File: src/rtl/riscv_lsu.sv
// Load/store unit: one request at a time, byte enables + lane replication, sign/zero-extended loads.
// Build option LSU_MISALIGN_TRAP_EN: report misaligned accesses as errors instead of force-aligning them.
module riscv_lsu #(
  parameter int ADDR_W      = 12,
  parameter int MEM_LATENCY = 1
) (
  input  logic              clk_150_mhz,
  input  logic              rst,
  input  logic              req_valid,
  output logic              req_ready,
  input  logic              req_we,
  input  logic [2:0]        req_funct3,
  input  logic [31:0]       req_addr,
  input  logic [31:0]       req_wdata,
  input  logic [4:0]        req_rd,
  output logic [ADDR_W-3:0] mem_addr,
  output logic [31:0]       mem_wdata,
  output logic [3:0]        mem_be,
  output logic              mem_we,
  output logic              mem_re,
  input  logic [31:0]       mem_rdata,
  output logic              rsp_valid,
  input  logic              rsp_ready,
  output logic [31:0]       rsp_data,
  output logic [4:0]        rsp_rd,
  output logic              rsp_wb,
  output logic [1:0]        rsp_err
);

  typedef enum logic [1:0] {IDLE, ACCESS, WAIT, RESP} state_e;

  state_e            state_q, state_d;
  logic [ADDR_W-3:0] waddr_q;
  logic [1:0]        alo_q;
  logic [2:0]        f3_q;
  logic [31:0]       wdata_q;
  logic [4:0]        rd_q;
  logic              we_q;
  logic [3:0]        cnt_q;
  logic [1:0]        err_q;
  logic [31:0]       data_q;

  logic       accept;
  logic       illegal_c, oor_c, is_half, is_word;
  logic [1:0] err_c, alo_c;
  logic [7:0] byte_c;
  logic [15:0] half_c;
  logic [31:0] ext_c;

  assign accept  = req_valid & req_ready;
  assign is_half = (req_funct3[1:0] == 2'b01);
  assign is_word = (req_funct3[1:0] == 2'b10);
  assign illegal_c = req_we ? (req_funct3 >= 3'b011)
                            : (req_funct3 == 3'b011 || req_funct3 == 3'b110 || req_funct3 == 3'b111);
  assign oor_c = |req_addr[31:ADDR_W];

`ifdef LSU_MISALIGN_TRAP_EN
  logic mis_c;
  assign mis_c = (is_half & req_addr[0]) | (is_word & (req_addr[1:0] != 2'b00));
  assign err_c = illegal_c ? 2'b11 : mis_c ? 2'b01 : oor_c ? 2'b10 : 2'b00;
  assign alo_c = req_addr[1:0];
`else
  // Misalignment is silently dropped by clearing the offending low address bits.
  assign err_c = illegal_c ? 2'b11 : oor_c ? 2'b10 : 2'b00;
  assign alo_c = is_word ? 2'b00 : is_half ? {req_addr[1], 1'b0} : req_addr[1:0];
`endif

  always_comb begin
    byte_c = mem_rdata[7:0];
    case (alo_q)
      2'd1:    byte_c = mem_rdata[15:8];
      2'd2:    byte_c = mem_rdata[23:16];
      2'd3:    byte_c = mem_rdata[31:24];
      default: byte_c = mem_rdata[7:0];
    endcase
    half_c = alo_q[1] ? mem_rdata[31:16] : mem_rdata[15:0];
    case (f3_q)
      3'b000:  ext_c = {{24{byte_c[7]}}, byte_c};
      3'b001:  ext_c = {{16{half_c[15]}}, half_c};
      3'b010:  ext_c = mem_rdata;
      3'b100:  ext_c = {24'b0, byte_c};
      3'b101:  ext_c = {16'b0, half_c};
      default: ext_c = 32'b0;
    endcase
  end

  always_ff @(posedge clk_150_mhz) begin
    if (rst) begin
      state_q <= IDLE;
      waddr_q <= '0;
      alo_q   <= '0;
      f3_q    <= '0;
      wdata_q <= '0;
      rd_q    <= '0;
      we_q    <= 1'b0;
      cnt_q   <= '0;
      err_q   <= '0;
      data_q  <= '0;
    end else begin
      state_q <= state_d;
      if (accept) begin
        waddr_q <= req_addr[ADDR_W-1:2];
        alo_q   <= alo_c;
        f3_q    <= req_funct3;
        wdata_q <= req_wdata;
        rd_q    <= req_rd;
        we_q    <= req_we;
        err_q   <= err_c;
        data_q  <= '0;
      end
      if (state_q == ACCESS && !we_q) cnt_q <= 4'(MEM_LATENCY);
      if (state_q == WAIT) begin
        cnt_q <= cnt_q - 4'd1;
        if (cnt_q == 4'd1) data_q <= ext_c;
      end
    end
  end

  always_comb begin
    state_d = state_q;
    case (state_q)
      IDLE:    if (accept) state_d = (err_c != 2'b00) ? RESP : ACCESS;
      ACCESS:  state_d = we_q ? RESP : WAIT;
      WAIT:    if (cnt_q == 4'd1) state_d = RESP;
      RESP:    if (rsp_ready) state_d = IDLE;
      default: state_d = IDLE;
    endcase
  end

  always_comb begin
    req_ready = (state_q == IDLE);
    mem_addr  = '0;
    mem_wdata = '0;
    mem_be    = '0;
    mem_we    = 1'b0;
    mem_re    = 1'b0;
    rsp_valid = 1'b0;
    rsp_data  = '0;
    rsp_rd    = '0;
    rsp_wb    = 1'b0;
    rsp_err   = '0;
    case (state_q)
      ACCESS: begin
        mem_addr = waddr_q;
        if (we_q) begin
          mem_we = 1'b1;
          case (f3_q[1:0])
            2'b00: begin
              mem_wdata = {4{wdata_q[7:0]}};
              mem_be    = 4'b0001 << alo_q;
            end
            2'b01: begin
              mem_wdata = {2{wdata_q[15:0]}};
              mem_be    = alo_q[1] ? 4'b1100 : 4'b0011;
            end
            default: begin
              mem_wdata = wdata_q;
              mem_be    = 4'b1111;
            end
          endcase
        end else begin
          mem_re = 1'b1;
          mem_be = 4'b1111;
        end
      end
      RESP: begin
        rsp_valid = 1'b1;
        rsp_data  = data_q;
        rsp_rd    = rd_q;
        rsp_err   = err_q;
        rsp_wb    = !we_q && (err_q == 2'b00);
      end
      default: ;
    endcase
  end

endmodule

File: config.mk
export PLATFORM = asap7
export DESIGN_NAME = riscv_lsu
export DESIGN_NICKNAME = d
export VERILOG_FILES = /design/src/rtl/riscv_lsu.sv
export SDC_FILE = /design/constraint.sdc
export NUM_CORES = 1
export LEC_CHECK = 0
export BUFFER_PORTS_ARGS = -buffer_cell BUFx3_ASAP7_75t_R
export CAP_MARGIN = 20
export CORE_MARGIN = 1.5
export CORE_UTILIZATION = 55
export CORNER = BC
export DETAILED_ROUTE_END_ITERATION = 8
export GPL_TIMING_DRIVEN = 1
export PLACE_DENSITY = 0.85
export SYNTH_ARGS = -nofsm -noshare
export SYNTH_HDL_FRONTEND = slang
export SYNTH_SLANG_ARGS = --single-unit
File: constraint.sdc
# times in ps, capacitances in fF
create_clock -name clk_150_mhz -period 430 [get_ports clk_150_mhz]
set_clock_uncertainty 10 [all_clocks]
set_input_delay 86 -clock clk_150_mhz [delete_from_list [all_inputs] [get_ports clk_150_mhz]]
set_output_delay 86 -clock clk_150_mhz [all_outputs]
set_load 1 [all_outputs]
## Word-level counts from Yosys, hierarchy flattened

Cells that the tools add are included.

| cells by class | value |
|---|---|
| mux-type cells | 36 |
| $lt $le $gt $ge | 1 |
| add/subtract/negate cells | 1 |
| reductions and logical operators | 13 |
| divide/modulo/power cells | 0 |
| bitwise logic cells | 1 |
| multiply operators | 0 |
| shift-type cells | 1 |
| equal/unequal tests | 20 |

Operators with widths:

| kind | number |
|---|---|
| $mux 32 | 6 |
| $pmux 32 s5 | 1 |
| $pmux 32 s2 | 1 |
| $pmux 8 s3 | 1 |
| $mux 4 | 5 |
| $reduce_or 20->1 | 1 |
| $mux 16 | 1 |
| $mux 2 | 8 |
| $eq 3x3->1 const B | 4 |
| $eq 2x2->1 const B | 5 |
| $mux 10 | 1 |
| $mux 1 | 9 |
| $eq 2x1->1 const B | 4 |
| $pmux 2 s4 | 1 |
| $pmux 4 s2 | 1 |
| $eq 3x2->1 const B | 2 |
| $logic_not 2->1 | 3 |
| $mux 5 | 1 |
| $eq 4x1->1 const B | 1 |
| $ne 2x1->1 const B | 2 |
| $reduce_bool 2->1 | 2 |
| $shl 1x2->4 const A | 1 |
| $sub 4x1->4 const B | 1 |
| $eq 3x1->1 const B | 1 |
| other kinds (8) | 10 |

| word-level totals | value |
|---|---|
| RAM bits | 0 |
| output and inout bits | 90 |
| input port bits | 109 |
| bits in registers | 93 |
| bits in latches | 0 |
| logic and storage cells | 83 |
| memory bits (read-only) | 0 |
| memories kept | 0 |

## Logic depth before layout (Yosys ltp)

Gate-level depths: netlist of the first run.

| depth | value |
|---|---|
| depth after elaboration | 9 |
| gate-level depth with buffers | 7 |
| depth with buffers taken out | 5 |

## Least setup slack after synthesis of the first run

Ideal clock, no wire load.

| path | value |
|---|---|
| path type | reg2out |
| start point | reg state_q[1] |
| end point | out mem_wdata[16] |
| data required time | 334.0 ps |
| cell stages (with the launch flop) | 8 |
| arrival time | 152.0 ps |
| path buffers | 3 |
| path slack | 182.0 ps |
| cells stage by stage | DFFHQNx1 BUFx6f INVx2 OR3x1 BUFx3 INVx2 BUFx2 OA211x2 |

| on the way | value |
|---|---|
| word-level cells in the longest chain between the ends | 2 |

RTL lines:

| item | line | source |
|---|---|---|
| from (decl) | 32 | `state_e state_q, state_d;` |
| from (signal assigned) | 100 | `state_q <= state_d;` |
| $eq 2x1->1 | 142 | `case (state_q)` |
| $mux 32 | 142 |  |
| to (decl) | 17 | `output logic [31:0] mem_wdata,` |

Every way passes these cells.

## Final worst setup path of the first run

| path | value |
|---|---|
| start point | reg state_q[1] |
| end point | out mem_wdata[11] |

The elaborated chain is that of the path after synthesis.

==> flow_summary.ini, run 1 <==
[sta]
tightest_slew_ps = 198
setup_tns_ps = 0
setup-violations-final = 0
setup_slack_ps = 71.9
period_share_pct = 83.3
slew_violations = 0
hold_viol_final = 0
clock.fmax_mhz = 2790
layout_min_cycle_time_ps = 358
rsz0062_at_grt = no
slew_headroom_pct = 38.2

[cells_and_area]
syn_to_final_growth_pct = 24.1
finalNetCount = 852
layout_commonest_cell = BUFx3
diodes = 0
final_cell_mix = BUFx3 (201), OA211x2 (110), DFFHQNx1 (93), NAND2x1 (55), NOR2x1 (52)
fin_cells = 831
drive_above_1_share_pct = 56.8

[route]
ant_nets = 0
wl_m3_um = 870
detail_route.vias_per_cell = 7.50
via_count = 6236
drt-pass1-iter-count = 4
drtIter0Drc = 189
wl_um = 1950
wirelength_m2_um = 682
routedWlPerCell_um = 2.34
drc = 0
m4_length_um = 283

[yosys]
syn_nets = 691
syn_avg_cell_area_um2 = 0.129
ys_warn_count = 1
yosys.cell_types.count = 31
syn_inst = 582
ys_seq_area_share_pct = 36.1
synth.ff_latch_count = 93
synthesis.area_um2 = 75.0

[status]
status = completed

[critical_path]
criticalPathCategory = flop to output port
crit_arrival_ps = 262
required_ps = 334
slowest_delay_ps = 58
rrSetupSlack_ps = 163
cp_slowest_cell = DFFHQNx1
worstPathMaxFanout = 25
cp_top_family = buffers and inverters
worstSetupEndpointType = output port
crit_buf_inv = 3
crit_chain = INVx2, OR3x1, INVx2, OA211x2, BUFx3
startpoint_type = flop
cp_common_cell = INVx2

[clock_network]
cts.clk_slew.worst_paths_ps = 22
clk_latency_ps = 50
cts_tree = built
cts_sinks = 93
clk_path_buf_depth = 2
cts_post_setup_buffers_inserted = 0
cts.hold.buffers_added = 0
cts-buffers-inserted = 9
cts_resized = 0
ctsRootBufferMaster = BUFx4
cts_max_level = 3

[grt]
grt_pass1_vias = 5790
grt.overflow.total = 0
grt_usage_pct = 10.9
grt_pass1_wl_um = 2980
grt_max_degree = 83

[floorplan]
die_x_um = 14.7
dieArea_um2 = 215
start_util_pct = 56.7
core_area_um2 = 132
die_y_um = 14.7
rows = 42
ios = 199

[flow_run]
drv_cap = 0

[placed_design]
place_inst = 816
dp_slack_ps = 131
gp_congestion = 0.561
hpwlAfterDp_um = 1520
numPortBuffers = 198

[power]
ir_drop_v = 0.00326
leakage_uw = 0.0625
p_per_area_nw_per_um2 = 9290

[min_path]
hold_path_class = input pin to flop
## area by class of cell
cell class / instances / area [um2]
Fill cell: 722 / 39.1
Multi-Input combinational cell: 405 / 42.3
Timing Repair Buffer: 203 / 17.9
Clock buffer: 13 / 1.78
Tap cell: 84 / 2.45
Inverter: 31 / 1.43
Sequential cell: 93 / 27.1
Clock inverter: 2 / 0.146
## registers in the layout (all words and copies together) (netlist names)
signal / count
data_q: 32
rd_q: 5
alo_q: 2
err_q: 2
f3_q: 3
state_q: 2
waddr_q: 10
cnt_q: 4
wdata_q: 32
we_q: 1
## power breakdown
| part | switching, uW | total (uW) | leakage (uW) | internal [uW] |
|---|---|---|---|---|
| logic | 109 | 243 | 0.0458 | 134 |
| clock network | 112 | 220 | 0.00160 | 108 |
| registers | 32.3 | 403 | 0.0151 | 371 |
## worst register-to-register path, delay by kind of cell, from the launching register on
| kind | cells | stage delay (ps) |
|---|---|---|
| AND/OR/NAND/NOR | 3 | 146 |
| flip-flops | 1 | 60 |
| buffers and inverters | 1 | 13 |
| AO/OA/AOI/OAI | 1 | 29 |
## routing by layer
metal | vias to the layer above | part of all wire (%) | track usage [%]
M4 | 108 | 15 | 6.11
M1 | 2383 | - | -
M3 | 478 | 45 | 20.5
M2 | 3267 | 35 | 22.7
M5 | 0 | 5.7 | 4.09
M6 | 0 | 0 | 0
M7 | - | 0 | 0
## cell usage after synthesis (all sizes together)
cell	n	share of area (%)
OR3	4	0.49
AO32	9	1.4
AND4	4	0.54
AOI221	1	0.27
AND2	44	5.1
AND3	8	0.95
AO222	7	1.6
DFFHQN	93	36
OAI21	31	4.8
NOR3	1	0.21
OR4	4	0.54
AOI211	8	1.9
NAND2	57	6.8
AO211	2	0.62
OA211	110	17
BUF	53	5.5
AOI21	5	0.78
AO221	1	0.19
OR2	28	3.3
NOR2	52	6.1
OR5	2	0.31
INV	31	1.9
XNOR2	2	0.43
OA21	4	0.54
AO21	21	2.4
## cell families after synthesis
| group | share of synthesized area, % |
|---|---|
| buf+inv | 7.44 |
| simple gates | 24.3 |
| flops | 36.1 |
| xor+xnor | 0.428 |
| compound gates | 31.7 |
## per-stage QoR
stage	utilization [%]	power, uW	area, um2	hold WS [ps]
5_1_grt	70.4	886	93.1	33.1
3_3_place_gp	68.9	652	91.2	37.5
3_5_place_dp	68.9	656	91.2	38.0
4_1_cts	70.4	864	93.1	35.1
6_report	70.4	865	93.1	34.6
2_1_floorplan	-	600	75.0	35.6
## worst paths after layout
| check | from | to | depth (start not counted) |
|---|---|---|---|
| min reg2reg | cnt_q[3] | cnt_q[3] | 2 |
| min | rsp_ready | state_q[1] | 2 |
| max reg2reg | state_q[1] | data_q[30] | 5 |
| max | state_q[1] | mem_wdata[11] | 5 |
Note: power is estimated with default switching activity, not from simulation.
==> run 2: changes to the inputs <==
Settings changed: CORE_UTILIZATION 55 to 47, PLACE_DENSITY 0.85 to 0.78.
Clock period 430 ps to 300 ps, I/O delays scaled along.
==> flow_summary.ini, run 2 (same netlist as run 1, synthesis figures left out) <==
[route]
via_count = 6203
wl_um = 2020
detail_route.vias_per_cell = 7.31
routedWlPerCell_um = 2.39
drc = 0
drt-pass1-iter-count = 4
ant_nets = 0
drtIter0Drc = 224

[sta]
slew_headroom_pct = 69.6
period_share_pct = 96.8
slew_violations = 0
setup-violations-final = 0
tightest_slew_ps = 97.3
hold_viol_final = 0
clock.fmax_mhz = 3440
layout_min_cycle_time_ps = 291
rsz0062_at_grt = yes
setup_tns_ps = 0

[power]
p_seq_share_pct = 48.2
p_per_area_nw_per_um2 = 12700
clockPowerShare_pct = 22.5
power.internal_uw = 827
ir_drop_v = 0.00423
swShare_pct = 30.7
power_switching_uw = 366
pwr-share-comb_pct = 29.3
total_power_uw = 1190
leakage_uw = 0.0636

[grt]
grt_pass1_wl_um = 3080
grt_pass1_vias = 5936
grt_max_degree = 57
grt.overflow.total = 0
grt_usage_pct = 9.83

[clock_network]
cts_tree = built
cts_post_setup_buffers_inserted = 0
cts_sinks = 93
cts.clk_slew.worst_paths_ps = 20
clk_path_buf_depth = 2
ctsRootBufferMaster = BUFx4
cts_max_level = 3
clk_latency_ps = 49
cts-buffers-inserted = 9

[critical_path]
slowest_delay_ps = 58
required_ps = 230
reg2reg_from = f3_q[1]
crit_chain = OR2x2, BUFx6f, NOR2x1, BUFx3
reg2reg_depth = 5
rrSetupSlack_ps = 79
worstPathMaxFanout = 36
regToRegEndpoint = data_q[4]
criticalPathCategory = flop to output port
worstSetupEndpointType = output port
startpoint = state_q[1]
crit_arrival_ps = 221
cp_slowest_cell = DFFHQNx2
crit_end = rsp_data[28]
startpoint_type = flop

[floorplan]
dieArea_um2 = 244
ios = 199
rows = 46
start_util_pct = 48.0
die_y_um = 15.6
core_area_um2 = 156
die_x_um = 15.6

[placed_design]
dpl_cell_area_um2 = 92.4
gp_congestion = 0.585
hpwlAfterDp_um = 1610
numPortBuffers = 198

[cells_and_area]
diodes = 0
drive_above_1_share_pct = 57.7
finalNetCount = 861
design_area_um2 = 94.0
fin_util_pct = 60.2
syn_to_final_growth_pct = 25.3
layout_commonest_cell = BUFx3
reg_top3 = data_q: 32 flops, wdata_q: 32 flops, waddr_q: 10 flops
final_cell_mix = BUFx3 (207), OA211x2 (110), DFFHQNx1 (91), NAND2x1 (54), NOR2x1 (52)

[flow_run]
drv_cap = 0

[min_path]
hold_path_class = input pin to flop

[status]
status = completed
## run 2: changes by cell type in the layout (fill, tap and decap cells not counted), sizes merged
| cell | before | now |
|---|---|---|
| BUF | 216 | 224 |
| INV | 33 | 34 |
## run 2: area by class of cell
| class | instances | area, um2 |
|---|---|---|
| timing repair buffer | 212 | 18.8 |
| multi-input combinational | 405 | 42.4 |
| inverter | 31 | 1.43 |
| clock inverter | 3 | 0.248 |
| sequential | 93 | 27.1 |
| fill | 828 | 62.2 |
| tap | 92 | 2.68 |
| clock buffer | 12 | 1.30 |
## run 2: power by group through the flow
stage | Sequential [uW] | Combinational (uW) | Clock [uW]
after global placement | 592 | 343 | 0
final | 575 | 350 | 268
after floorplan | 584 | 275 | 0
after CTS | 575 | 349 | 270
after detailed placement | 593 | 348 | 0
after global routing | 577 | 365 | 283
## run 2: timing repair
action                                  CTS  global route
endpoints found under the setup margin    0            34
gates resized for setup                   0             3
hold buffers                              0             0
## run 2: worst max-delay path, delay by kind of cell, from the launching register on
kind / cells / cell delay (ps)
buffers and inverters: 2 / 38
flip-flops: 1 / 58
AND/OR/NAND/NOR: 2 / 48
## run 2: stage by stage
step,hold WS (ps),std cells,worst slack [ps]
after floorplan,35.6,582,78.0
after global placement,37.3,833,67.0
after detailed placement,37.6,833,63.5
after CTS,9.08,848,7.90
after global routing,8.18,848,-0.00432
final,10.6,848,9.46
## run 2: worst min-delay path by stage
stage	startpoint	to	cells after the start
after floorplan	cnt_q[3]	cnt_q[3]	2
after global placement	cnt_q[2]	cnt_q[2]	2
after detailed placement	cnt_q[2]	cnt_q[2]	2
after CTS	rst	cnt_q[2]	2
after global routing	rst	cnt_q[3]	2
final	rst	cnt_q[2]	2
## run 2: layer usage
layer / vias to the layer above / global-route usage [%] / wire [um]
M3: 445 / 18.2 / 902
M1: 2401 / - / -
M6: 0 / 0 / 0
M7: - / 0 / 0
M4: 102 / 5.84 / 302
M5: 0 / 3.57 / 103
M2: 3255 / 20.7 / 716
==> run 3: changes to the inputs <==
Settings changed: BUFFER_PORTS_ARGS -buffer_cell BUFx3_ASAP7_75t_R to not set, CORE_ASPECT_RATIO set to 1.25, CORE_UTILIZATION 47 to 55, DONT_BUFFER_PORTS set to 1, PLACE_DENSITY 0.78 to 0.75.
==> flow_summary.ini, run 3 (same netlist as run 1, synthesis figures left out) <==
[route]
drt-pass1-iter-count = 4
wirelength_m2_um = 525
detail_route.vias_per_cell = 8.14
wl_um = 1830
drtIter0Drc = 110
m4_length_um = 306
drc = 0
routedWlPerCell_um = 2.81
ant_nets = 0
wl_m3_um = 840
via_count = 5308

[min_path]
hold-path-cell-count = 2
hold_path_class = input pin to flop

[floorplan]
die_y_um = 16.1
dieArea_um2 = 216
core_area_um2 = 132
ios = 199
start_util_pct = 56.7
rows = 47
die_x_um = 13.4

[status]
status = completed

[clock_network]
cts.clk_slew.worst_paths_ps = 20
cts-buffers-inserted = 9
clk_latency_ps = 49
cts_tree = built
cts_sinks = 93
ctsRootBufferMaster = BUFx4
cts_max_level = 3
clk_path_buf_depth = 2

[placed_design]
hpwlAfterDp_um = 1460
numPortBuffers = 0
place_inst = 635
dp_slack_ps = 49.2
gp_congestion = 0.574

[grt]
grt_max_degree = 64
grt_pass1_vias = 4965
grt_pass1_wl_um = 2730
grt.overflow.total = 0
grt_usage_pct = 9.96

[critical_path]
reg2reg_depth = 5
crit_arrival_ps = 216
worstPathMaxFanout = 18
required_ps = 230
worstSetupEndpointType = output port
startpoint_type = flop
criticalPathCategory = flop to output port

[sta]
slew_headroom_pct = 63.5
layout_min_cycle_time_ps = 286
setup_tns_ps = 0
rsz0062_at_grt = no
setup-violations-final = 0
clock.fmax_mhz = 3490
worst_hold_slack_ps = 5.56
setup_slack_ps = 13.7
tightest_slew_ps = 117
period_share_pct = 95.4
hold_viol_final = 0
slew_violations = 0

[cells_and_area]
final_cell_mix = OA211x2 (110), DFFHQNx1 (93), NAND2x1 (54), NOR2x1 (52), AND2x2 (44)
diodes = 0
layout_commonest_cell = OA211x2
drive_above_1_share_pct = 42.3
fin_cells = 652
syn_to_final_growth_pct = 2.35
fin_util_pct = 58.1
finalNetCount = 663
final.fill_count = 714
reg_top3 = data_q: 32 flops, wdata_q: 32 flops, waddr_q: 10 flops

[flow_run]
drv_cap = 0

[power]
ir_drop_v = 0.00681
p_per_area_nw_per_um2 = 14900
leakage_uw = 0.0473
[run 3: worst max-delay path, cell delays in order, from the launching register on]
cell and delay (ps):
DFFHQNx1 74, INVx2 37, OA21x2 26, OA211x2 24
[run 3: path summary, 6_finish.rpt]
check,to,startpoint,slack (ps)
worst min-delay path,state_q[1],req_valid,6
worst min register to register,cnt_q[2],cnt_q[2],39
worst max register to register,data_q[0],f3_q[1],49
worst max-delay path,mem_be[0],f3_q[0],14
[run 3: power breakdown]
| group | total [uW] | switching, uW | internal, uW | leakage, uW |
|---|---|---|---|---|
| registers | 576 | 44.9 | 531 | 0.0151 |
| logic | 284 | 143 | 141 | 0.0308 |
| clock network | 287 | 157 | 130 | 0.00138 |
| total | 1150 | 345 | 802 | 0.0473 |
[run 3: stage by stage]
stage          instance area [um2]  power (uW)
2_1_floorplan                 75.0         859
3_3_place_gp                  74.8         872
3_5_place_dp                  74.8         876
4_1_cts                       76.7        1150
5_1_grt                       76.8        1180
6_report                      76.8        1150
[run 3: cell type report]
type	instances	area, um2	share of cell area [%]
clock inverters	3	0.219	0.285
flip-flops and latches	93	27.1	35.3
repair buffers	14	1.37	1.78
clock buffers	12	1.50	1.96
inverters	31	1.43	1.86
multi-input cells	405	42.4	55.2
well taps	94	2.74	3.57
[run 3: routing by layer]
layer | vias to the layer above | global-route usage [%]
M7 | - | 0
M6 | 0 | 0
M5 | 4 | 5.25
M4 | 130 | 7.51
M3 | 416 | 19.1
M2 | 2753 | 17.3
M1 | 2005 | -
[run 3: what timing repair did]
item | in CTS | in global routing
gates resized for setup | 0 | 2
hold endpoints to repair | 5 | 0
hold buffers | 2 | 0
setup buffers | 0 | 0
endpoints found under the setup margin | 0 | 12
